===== config.mk =====
export PLATFORM = ihp-sg13g2
export DESIGN_NAME = lr35902_dma
export DESIGN_NICKNAME = d
export VERILOG_FILES = /design/src/rtl/lr35902_dma_pkg.sv /design/src/rtl/lr35902_dma.sv
export SDC_FILE = /design/constraint.sdc
export NUM_CORES = 1
export LEC_CHECK = 0
export ABC_AREA = 1
export BUFFER_PORTS_ARGS = -buffer_cell sg13g2_buf_2
export CORE_MARGIN = 20
export CORE_UTILIZATION = 44
export DETAILED_ROUTE_END_ITERATION = 8
export GPL_TIMING_DRIVEN = 0
export PLACE_DENSITY = 0.87
export REMOVE_ABC_BUFFERS = 1
export SYNTH_ARGS = -nofsm -noshare
export SYNTH_HDL_FRONTEND = slang
export SYNTH_SLANG_ARGS = --single-unit

===== constraint.sdc =====
create_clock -name clk -period 0.81 [get_ports clk]
set_input_delay 0.162 -clock clk [delete_from_list [all_inputs] [get_ports clk]]
set_output_delay 0.162 -clock clk [all_outputs]
set_load 0.005 [all_outputs]

===== src/rtl/lr35902_dma_pkg.sv =====
// Shared gb constants for the OAM DMA engine: transfer geometry, page ranges
// and the DMA FSM state encoding.
package lr35902_dma_pkg;

  localparam int DMA_LEN      = 160;
  localparam int START_CYCLES = 4;

  localparam logic [7:0] VRAM_PAGE_LO = 8'h80;
  localparam logic [7:0] VRAM_PAGE_HI = 8'h9F;
  localparam logic [7:0] ECHO_PAGE    = 8'hE0;
  localparam logic [7:0] ECHO_OFFSET  = 8'h20;

  localparam logic [1:0] ST_IDLE  = 2'd0;
  localparam logic [1:0] ST_START = 2'd1;
  localparam logic [1:0] ST_XFER  = 2'd2;

  // Echo RAM (0xE000 and up) mirrors work RAM 0x2000 lower.
  function automatic logic [7:0] fold_page(input logic [7:0] page);
    return (page >= ECHO_PAGE) ? page - ECHO_OFFSET : page;
  endfunction

  function automatic logic is_vram_page(input logic [7:0] page);
    return (page >= VRAM_PAGE_LO) && (page <= VRAM_PAGE_HI);
  endfunction

endpackage


===== src/rtl/lr35902_dma.sv =====
// OAM DMA engine behind register FF46: copies 160 bytes from {page, 0x00}
// into OAM, one byte every 4 clocks, after a 4-clock start-up delay.
module lr35902_dma
  import lr35902_dma_pkg::*;
(
  input  logic        clk,
  input  logic        reset,
  input  logic        reg_write,
  input  logic [7:0]  reg_din,
  output logic [7:0]  reg_dout,
  output logic        active,
  output logic        drv_ext,
  output logic [15:0] adr_rd,
  output logic        rd,
  input  logic [7:0]  data_rd,
  output logic [7:0]  adr_wr,
  output logic        wr,
  output logic [7:0]  data_wr,
  output logic [1:0]  dbg_state
);

  localparam logic [1:0] START_LAST = 2'(START_CYCLES - 1);
  localparam logic [7:0] LAST_INDEX = 8'(DMA_LEN - 1);

  logic [1:0] state;
  logic [7:0] page;
  logic [7:0] index;
  logic [1:0] phase;
  logic [7:0] buffer;
  logic       armed;
  logic [7:0] page_eff;
  logic       xfer;

  // Source handshake: rd is held in phases 0 and 1 with a stable address;
  // data_rd follows one clock behind rd, so it is sampled at the end of phase 2.
  always_ff @(posedge clk or posedge reset) begin
    if (reset) begin
      state  <= ST_IDLE;
      page   <= 8'h00;
      index  <= 8'h00;
      phase  <= 2'd0;
      buffer <= 8'h00;
      armed  <= 1'b0;
    end else begin
      armed <= 1'b1;
      // armed is low only on the first edge after reset release, so a write
      // landing on that edge is dropped.
      if (reg_write && armed) begin
        page  <= reg_din;
        state <= ST_START;
        index <= 8'h00;
        phase <= 2'd0;
      end else begin
        case (state)
          ST_START: begin
            phase <= phase + 2'd1;
            if (phase == START_LAST) begin
              state <= ST_XFER;
            end
          end
          ST_XFER: begin
            phase <= phase + 2'd1;
            if (phase == 2'd2) begin
              buffer <= data_rd;
            end
            if (phase == 2'd3) begin
              if (index == LAST_INDEX) begin
                state <= ST_IDLE;
                index <= 8'h00;
              end else begin
                index <= index + 8'd1;
              end
            end
          end
          default: state <= ST_IDLE;
        endcase
      end
    end
  end

  assign page_eff  = fold_page(page);
  assign xfer      = (state == ST_XFER);

  assign reg_dout  = page;
  assign active    = (state != ST_IDLE);
  assign drv_ext   = xfer && !is_vram_page(page_eff);
  assign rd        = xfer && (phase == 2'd0 || phase == 2'd1);
  assign adr_rd    = {page_eff, index};
  assign wr        = xfer && (phase == 2'd3);
  assign adr_wr    = index;
  assign data_wr   = buffer;
  assign dbg_state = state;

endmodule


After elaboration in Yosys (flattened, before gate mapping):

Cells that the tools add are included.

* flip-flop bits (word level): 29
* input port bits: 19
* output and inout port bits: 46
* logic and storage cells: 50

* add/sub/neg operators: 3
* $lt $le $gt $ge: 3
* equal/unequal tests: 9
* multiplexer cells: 12
* bitwise operators: 1
* reductions and logical operators: 16

Operator list (count)
* 2-to-1 mux 8 bit: 5
* greater-or-equal comparator 8 bit (second input constant): 2
* 2-to-1 mux 2 bit: 6
* adder 8 x 1 -> 8 bit (second input constant): 1
* equality test 8 bit (second input constant): 1
* <= comparator 8 bit (second input constant): 1
* nonzero test 2 bit: 4
* subtractor 8 x 6 -> 8 bit (second input constant): 1
* equality test 2 bit (second input constant): 3
* != test 3 x 1 -> 1 bit (second input constant): 2
* AND reduction 3 bit: 2
* logical AND 1 bit: 5
* equality test 2 x 1 -> 1 bit (second input constant): 2
* one-hot mux 2 bit (2 select lines): 1
* != test 3 bit (second input constant): 1
* adder 2 x 1 -> 2 bit (second input constant): 1
* zero test 2 bit: 1
* AND reduction 2 bit: 1
* OR reduction 2 bit: 1
* zero test 1 bit: 1
* logical OR 1 bit: 1
* inverter 1 bit: 1

Logic depth before layout (Yosys ltp):

Gate-level depths: netlist of the first run.

* depth in word-level cells: 6
* mapped depth: 7
* mapped depth without buffers: 7

Worst setup path before layout of the first run:

No wires, ideal clock.

* path type: register to register
* start: reg index[0] (netlist: adr_wr[0])
* end: reg state[1] (netlist: dbg_state[1])
* setup time: 120 ps
* arrival time: 700 ps
* data required time: 690 ps
* slack: -10 ps
* stages on the path, launching flop included: 8
* buffers on the path: 0
* period minus slack after synthesis: 820 ps
* cells stage by stage: dfrbpq_1 > nand2_1 > nor3_1 > nand2_1 > nand3_1 > nand2_1 > nand2_1 > nand2_1

* cells in the longest elaborated chain, start to end: 3

RTL lines
* from (decl): RTL line lr35902_dma.sv:27 `logic [7:0] index;`
* from (signal assigned): RTL line lr35902_dma.sv:71 `index <= index + 8'd1;`
* equality test 8 bit: RTL line lr35902_dma.sv:67 `if (index == LAST_INDEX) begin`
* != test 3 x 1 -> 1 bit (no source line)
* AND reduction 3 bit (no source line)
* to (signal assigned): RTL line lr35902_dma.sv:58 `state <= ST_XFER;`
* to (signal assigned): RTL line lr35902_dma.sv:68 `state <= ST_IDLE;`
* to (signal assigned): RTL line lr35902_dma.sv:75 `default: state <= ST_IDLE;`
* to (decl): RTL line lr35902_dma.sv:25 `logic [1:0] state;`

Every way passes these cells.
A chain may end at the register's enable or synchronous reset.

Worst setup path after layout of the first run:

* start: reg state[0] (netlist: dbg_state[0])
* end: reg index[1] (netlist: adr_wr[1])

* cells in the longest elaborated chain, start to end: 3

RTL lines
* from (signal assigned): RTL line lr35902_dma.sv:38 `state <= ST_IDLE;`
* from (signal assigned): RTL line lr35902_dma.sv:50 `state <= ST_START;`
* from (signal assigned): RTL line lr35902_dma.sv:58
* equality test 2 bit: RTL line lr35902_dma.sv:54 `case (state)`
* nonzero test 2 bit (no source line)
* AND reduction 2 bit (no source line)

Every way passes these cells.

==> flow_summary.ini, run 1 <==
[route]
ant_nets = 0
wl_per_cell_um = 28.62
wirelength_mm = 6.526
drc = 0
vias = 1290
dr.pass1.iters = 4
dr.first_iter.drc_count = 89
vias_per_cell = 5.658

[cts]
clk_latency_ns = 0.22
htree_levels = 3
cts-buffers-inserted = 9
cts_tree = built
clk_path_buf_depth = 2
clock-sinks = 29
cts.reportedPaths.clkPinSlew_ns = 0.04
root_buffer = buf_4

[setup_path]
required_ns = 0.91
critical_path.slowest_cell = dfrbpq_2
cp_data_arrival_time_ns = 1.09
r2r_slack_ns = -0.18
cp_max_fo = 4
end_kind = register
cp-start-kind = register
timing.rr.end = adr_wr[1]
crit_chain = inv_4 -> nand2_2 -> nor2_2 -> buf_1 -> nand2_2 -> nor2b_2 -> buf_1 -> nor3_1
worst_r2r_path_depth = 8
path_class = reg2reg
r2r-start = dbg_state[0]
critical-path-max-stage-delay_ns = 0.20

[cells_and_area]
fin_nets = 246
synthToLayoutAreaGrowth_pct = 39.69
drive_above_1_share_pct = 53.51
stdcell_count = 228
diodes = 0
fillers = 256
finalInstanceArea_mm2 = 0.003480

[grt]
antenna_found_initial = 0
grt_pass1_vias = 1238
grt.total_usage_pct = 6.194
grt_overflow = 0
grt_start_max_net_pins = 9
grt_pass1_wl_mm = 8.978

[floorplanning]
coreArea_mm2 = 0.005378
die_area_mm2 = 0.01328
die_h_um = 115.2
initial_core_util_pct = 46.32
die_x_um = 115.2
taps = 0
ioPinCount = 65
core.rowCount = 19

[logic_synthesis]
synth-main-ff-cell = dfrbpq_1
syn_inst = 138
synth_area_leader_cell = dfrbpq_1
ys_top_cells_by_area = dfrbpq_1 (57%), mux2_1 (12%), nand2_1 (5.2%), buf_1 (4.4%), a21oi_1 (3.3%)
synth_cell_types = 22
yosys_warnings = 1
yosysTopAreaCellShare_pct = 57.03
syn_area_mm2 = 0.002491
ys_seq_elements = 29
ys_seq_area_share_pct = 57.03
syn_avg_cell_area_um2 = 18.05

[sta]
setup_viol = 24
worst_slew_pin_slew_ns = 0.2415
post-route-period-util_pct = 122.3
finalWorstSetupSlack_ns = -0.1804
skew_ns = 0.006171
hold-worst-slack_ns = 0.1056
max_freq_mhz = 1010
hold_violations = 0
rsz0062_at_grt = yes
max_slew_margin_pct = 90.37
drv_fanout = 0
post-route-min-period_ns = 0.9904
slew_viol_final = 0

[power]
ir_drop_v = 0.007789
power_density_mw_per_mm2 = 1252
power.total_w = 0.004357
p_leak_nw = 146.4

[job]
max-cap-violations = 0

[placed_design]
placed_area_mm2 = 0.002985
place_ws_ns = -0.6251
gp_congestion = 0.5779
port_buffers = 64
dp_hpwl_mm = 4.529
placed_cells = 192

[run_status]
outcome = finished with violations
violations = setup timing

[worst_hold_path]
hold_path_end = adr_wr[4]
whs_path_depth = 2
min-delay-start = reg_write
hold_class = in2reg
[what timing repair did]
action / CTS / global route
gates cloned: 0 / 0
pin swaps: 5 / 6
hold buffers: 0 / 0
endpoints found under the setup margin: 29 / 28
endpoints found under the hold margin: 0 / 0
resized for setup: 22 / 19
setup buffers: 10 / 15
[state kept, by name, summed over array words and instances, names as in the netlist]
register,cells
adr_wr,8
data_wr,8
reg_dout,8
dbg_state,2
phase,2
armed,1
[placed cells by master (no fill, tap or decap), types with 2 or more instances in the layout]
master / instances
inv_2: 3
buf_2: 69
nor2_2: 6
nor3_2: 6
buf_4: 9
inv_4: 2
dfrbpq_2: 9
nor2_1: 6
nand3_1: 4
buf_8: 3
mux2_1: 16
a21oi_2: 2
nand4_1: 3
nand2_2: 10
inv_1: 9
a21oi_1: 7
nand2_1: 12
nor2b_2: 2
dfrbpq_1: 20
buf_1: 23
[layer usage]
| layer | up-vias | routed length (um) | global-route usage (%) |
|---|---|---|---|
| Metal1 | 640 | - | - |
| Metal2 | 604 | 4017 | 18.27 |
| Metal3 | 46 | 2324 | 7.927 |
| Metal4 | 0 | 184 | 0 |
| Metal5 | - | 0 | 0 |
[Yosys cell counts (2+ instances only)]
cell type,instances
a21oi_1,9
buf_1,15
buf_4,2
dfrbpq_1,29
inv_1,9
inv_4,2
mux2_1,16
nand2_1,18
nand2_2,4
nand3_1,4
nand4_1,3
nor2_1,9
nor2_2,3
nor2b_1,2
nor3_1,6
[worst max path at each step]
stage | endpoint | from | depth (start not counted)
final | adr_wr[1] | dbg_state[0] | 8
after global routing | adr_wr[3] | dbg_state[0] | 8
after CTS | data_wr[7] | dbg_state[0] | 7
after detailed placement | data_wr[7] | reg_write | 7
after global placement | data_wr[6] | reg_write | 6
after floorplan | data_wr[0] | armed | 5
[cells by family after synthesis]
| kind of cell | synth area share (%) |
|---|---|
| simple gates | 18.14 |
| flops | 57.03 |
| other cells | 0.2913 |
| compound gates | 4.224 |
| mux | 11.65 |
| buf+inv | 8.667 |
[cell type report]
type	instances	area, um^2	share of cell area (%)
clock buffer	9	130.6	3.754
inverter	12	94.35	2.711
timing repair buffer	95	863.7	24.82
multi-input combinational	79	930.8	26.75
tie	1	7.258	0.2086
clock inverter	3	16.33	0.4692
sequential	29	1437	41.29
[worst max-delay path, delay by kind of cell, from the launching register on]
family	cells	cell delay, ns
and+or+nand+nor	5	0.42
DFF	1	0.20
buffers and inverters	3	0.26
[metrics by stage]
step                      TNS (ns)  utilization [%]
after floorplan             -3.649                -
after global placement      -13.39            54.55
after detailed placement    -8.780            55.50
after CTS                   -1.503            61.40
after global routing        -3.948            64.71
final                       -2.979            64.71
[power breakdown]
| group | total, W | switching (W) | internal (W) |
|---|---|---|---|
| combinational | 0.000996 | 0.000446 | 0.000550 |
| sequential | 0.00259 | 0.000181 | 0.00241 |
| clock | 0.000773 | 0.000357 | 0.000416 |
| total | 0.00436 | 0.000983 | 0.00337 |
Note: power is estimated with default switching activity, not from simulation.
==> run 2: changes to the inputs <==
==> constraint.sdc (replaced) <==
create_clock -name clk -period 0.81 [get_ports clk]
set_input_delay 0.1215 -clock clk [delete_from_list [all_inputs] [get_ports clk]]
set_output_delay 0.1215 -clock clk [all_outputs]
set_load 0.005 [all_outputs]
==> flow_summary.ini, run 2 (synthesis gave the netlist of run 1 again) <==
[power]
ir_drop_v = 0.01286
power_density_mw_per_mm2 = 1212
p_leak_nw = 142.9

[sta]
hold_violations = 0
post-route-period-util_pct = 117.5
rsz0062_at_grt = yes
tns_ns = -1.923
drv_fanout = 0
max_slew_margin_pct = 90.24
skew_ns = 0.007924
max_freq_mhz = 1051
setup_viol = 21
worst_slew_pin_slew_ns = 0.2447
post-route-min-period_ns = 0.9516
finalWorstSetupSlack_ns = -0.1416
hold-worst-slack_ns = 0.07401
slew_viol_final = 0

[floorplanning]
coreArea_mm2 = 0.005378
die_x_um = 115.2
ioPinCount = 65
die_h_um = 115.2
core.rowCount = 19
initial_core_util_pct = 46.32
die_area_mm2 = 0.01328
taps = 0

[route]
wl_per_cell_um = 28.05
vias_per_cell = 5.453
wl_metal4_um = 187
ant_nets = 0
dr.pass1.iters = 4
wl_metal2_mm = 4.073
wirelength_mm = 6.563
routed-wl-metal3_mm = 2.302
dr.first_iter.drc_count = 80
vias = 1276
drc = 0

[placed_design]
dp_hpwl_mm = 4.529
gp_congestion = 0.5779
port_buffers = 64

[cells_and_area]
synthToLayoutAreaGrowth_pct = 44.14
multi_input_area_um2 = 930.8
fillers = 246
drive_above_1_share_pct = 52.14
regArea_mm2 = 0.001435
fin_nets = 252
diodes = 0
final_common_cell = buf_2
mostFrequentLayoutCells = buf_2 (67), buf_1 (27), dfrbpq_1 (21), mux2_1 (16), nand2_1 (13)

[setup_path]
worst_r2r_path_depth = 7
cp_data_arrival_time_ns = 1.04
end_kind = register
r2r_slack_ns = -0.14
required_ns = 0.90
path_class = reg2reg
cp-start-kind = register
r2r-start = dbg_state[0]
cp_max_fo = 6
timing.rr.end = adr_wr[3]

[cts]
clock-sinks = 29
htree_levels = 3
cts.reportedPaths.clkPinSlew_ns = 0.04
cts_tree = built
cts_hold_buf = 0
clk_path_buf_depth = 2
cts-buffers-inserted = 9
root_buffer = buf_4
clk_latency_ns = 0.21

[grt]
grt_pass1_vias = 1281
grt.total_usage_pct = 6.610
grt_start_max_net_pins = 9
antenna_found_initial = 0
grt_overflow = 0
grt_pass1_wl_mm = 9.453

[run_status]
outcome = finished with violations
violations = setup timing

[worst_hold_path]
whs_path_depth = 2
min-delay-start = reg_write
hold_path_end = adr_wr[4]
hold_class = in2reg

[job]
max-cap-violations = 0
run 2: timing repair:
item                       4_1_cts  5_1_grt
resized for setup               31       16
setup endpoints to repair       29       31
setup buffers                   20       15
pin swaps                       10        4
run 2: worst max-delay path by stage:
stage	startpoint	end	slack (ns)
detailed placement	reg_write	data_wr[7]	-0.58
global placement	reg_write	data_wr[6]	-0.42
global route	dbg_state[0]	adr_wr[2]	-0.20
CTS	dbg_state[0]	wr	-0.12
finish	dbg_state[0]	adr_wr[3]	-0.14
floorplan	armed	data_wr[0]	-0.23
run 2: routing by layer:
layer   share of wire [%]  GRT usage (%)
Metal2                 62          19.68
Metal3                 35          8.320
Metal4                2.8              0
Metal5                  0              0
run 2: through the flow:
step	std cells	area (um^2)	worst slack, ns	util, %	total power (W)
6_report	234	3591	-0.1416	66.77	0.004350
5_1_grt	234	3591	-0.2008	66.77	0.004539
4_1_cts	224	3420	-0.1187	63.60	0.004278
3_5_place_dp	192	2985	-0.5846	55.50	0.003423
3_3_place_gp	185	2934	-0.4180	54.55	0.003360
2_1_floorplan	121	2353	-0.2311	-	0.002933
run 2: area by class of cell:
type	count	share of cell area, %
Timing Repair Buffer	101	27.34
Sequential cell	29	39.97
Clock inverter	3	0.4548
Inverter	12	2.476
Tie cell	1	0.2021
Clock buffer	9	3.638
Multi-Input combinational cell	79	25.92
run 2: power by group:
part           internal (W)  total [W]  switching (W)
Clock              0.000417   0.000778       0.000361
Combinational      0.000556   0.000998       0.000442
Sequential          0.00240    0.00257       0.000173
Total               0.00337    0.00435       0.000976
run 2: worst max-delay path, cell delays in order, from the launching register on:
cell and delay [ns]:
dfrbpq_2 0.20, inv_4 0.03, nand2_2 0.08, nor2_2 0.16, nand2_2 0.10, nor2b_2 0.10, nand2_2 0.08, a21oi_2 0.07
==> run 3: changes to the inputs <==
CORE_ASPECT_RATIO = 0.75   (was not set)
CORE_UTILIZATION = 48   (was 44)
PLACE_DENSITY = 0.89   (was 0.87)
clock period = 0.9 ns   (was 0.81 ns; I/O delays follow)
==> flow_summary.ini, run 3 (synthesis gave the netlist of run 1 again) <==
[grt]
grt_pass1_vias = 1287
antenna_found_initial = 0
grt_start_max_net_pins = 9
grt.total_usage_pct = 7.374
grt_pass1_wl_mm = 9.878
grt_overflow = 0

[placed_design]
placed_area_mm2 = 0.002985
gp_congestion = 0.5555
dp_hpwl_mm = 4.861
port_buffers = 64
place_ws_ns = -0.4789

[route]
ant_nets = 0
vias_per_cell = 5.996
dr.pass1.iters = 4
dr.first_iter.drc_count = 136
vias = 1337
wirelength_mm = 6.780
wl_per_cell_um = 30.40
drc = 0

[cells_and_area]
fillers = 192
regArea_mm2 = 0.001432
final_common_cell = buf_2
mostFrequentLayoutCells = buf_2 (67), dfrbpq_1 (23), buf_1 (21), mux2_1 (16), nand2_1 (12)
drive_above_1_share_pct = 51.57
diodes = 0
synthToLayoutAreaGrowth_pct = 36.93
finalInstanceArea_mm2 = 0.003411
fin_nets = 241
multi_input_area_um2 = 929.0

[sta]
rsz0062_at_grt = yes
post-route-min-period_ns = 0.9819
slew_viol_final = 0
tns_ns = -0.8841
setup_viol = 18
hold_violations = 0
skew_ns = 0.005202
max_slew_margin_pct = 90.10
hold-worst-slack_ns = 0.08226
worst_slew_pin_slew_ns = 0.2482
finalWorstSetupSlack_ns = -0.08193
drv_fanout = 0
post-route-period-util_pct = 109.1
max_freq_mhz = 1018

[floorplanning]
core.rowCount = 15
ioPinCount = 65
initial_core_util_pct = 53.22
die_h_um = 102.4
die_x_um = 123.2
taps = 0
coreArea_mm2 = 0.004681
die_area_mm2 = 0.01261

[power]
internal_power_w = 0.003025
power_switching_w = 0.0009024
power.total_w = 0.003927
pwr-share-clk_pct = 17.8
ir_drop_v = 0.006945
seqPwrFrac_pct = 58.8
p_leak_nw = 110.1
power_density_mw_per_mm2 = 1151
power_frac_comb_pct = 23.4
sw_frac_of_total_pct = 22.98

[setup_path]
path_common_cell = nand2_1
end_kind = register
cp.buffers_inverters = 0
critical-path-max-stage-delay_ns = 0.22
cp_max_fo = 4
cp_data_arrival_time_ns = 1.08
crit_chain = nand2_2 -> nor2_2 -> nand4_1 -> nand2_1 -> nand3_1 -> nand2_1
cpLargestDelayFamily = simple AND/OR/NAND/NOR gates
path_class = reg2reg
critical_path.slowest_cell = dfrbpq_1
cp-start-kind = register
required_ns = 1.00

[cts]
cts.reportedPaths.clkPinSlew_ns = 0.04
clk_path_buf_depth = 2
cts-buffers-inserted = 9
cts_tree = built
root_buffer = buf_4
cts_hold_buf = 0
htree_levels = 3
clock-sinks = 29
clk_latency_ns = 0.22

[job]
max-cap-violations = 0

[run_status]
outcome = finished with violations
violations = setup timing

[worst_hold_path]
hold_class = in2reg
[run 3: changes by cell type in the layout (fill, tap and decap cells not counted), sizes merged]
cell and change:
buf -11
[run 3: final timing paths]
path	from	end	slack, ns	cells past startpoint
hold / removal	reg_write	adr_wr[4]	0.08	2
hold reg to reg	data_wr[7]	data_wr[7]	0.32	1
max in group asynchronous	reset	reg_dout[2]	0.37	4
setup / recovery	adr_wr[3]	adr_wr[7]	-0.08	6
setup reg to reg	adr_wr[3]	adr_wr[7]	-0.08	6
min in group asynchronous	reset	reg_dout[5]	0.43	4
[run 3: routing by layer]
metal	track usage (%)	routed length [um]	share of wire [%]	up-vias
Metal2	21.92	3960	58	623
Metal1	-	-	-	636
Metal3	9.000	2302	34	78
Metal5	0	0	0	-
Metal4	0.3716	517	7.6	0
[run 3: area by class of cell]
class	instances	share of cell area, %
sequential	29	41.97
multi-input combinational	79	27.23
timing repair buffer	90	23.67
clock buffer	9	3.830
inverter	12	2.606
clock inverter	3	0.4787
tie	1	0.2128
[run 3: through the flow]
step / instances / utilization (%)
after floorplan: 121 / -
after CTS: 218 / 70.81
final: 223 / 72.87
after global placement: 185 / 62.67
after detailed placement: 192 / 63.76
after global routing: 223 / 72.87
[run 3: power by group through the flow]
| stage | registers [W] | logic [W] | clock network [W] |
|---|---|---|---|
| after floorplan | 0.00229 | 0.000347 | 0 |
| after global placement | 0.00229 | 0.000728 | 0 |
| after detailed placement | 0.00231 | 0.000770 | 0 |
| after CTS | 0.00230 | 0.000849 | 0.000707 |
| after global routing | 0.00233 | 0.00100 | 0.000771 |
| final | 0.00231 | 0.000918 | 0.000698 |
[run 3: worst register-to-register path, stage by stage (launching register included)]
cell and delay, ns:
dfrbpq_1 0.22, nand2_2 0.09, nor2_2 0.11, nand4_1 0.18
nand2_1 0.09, nand3_1 0.12, nand2_1 0.05
[run 3: timing repair]
item | 4_1_cts | 5_1_grt
pin swaps | 6 | 7
endpoints found under the hold margin | 0 | 0
setup endpoints to repair | 17 | 23
setup buffers | 14 | 5
gates resized for setup | 17 | 16
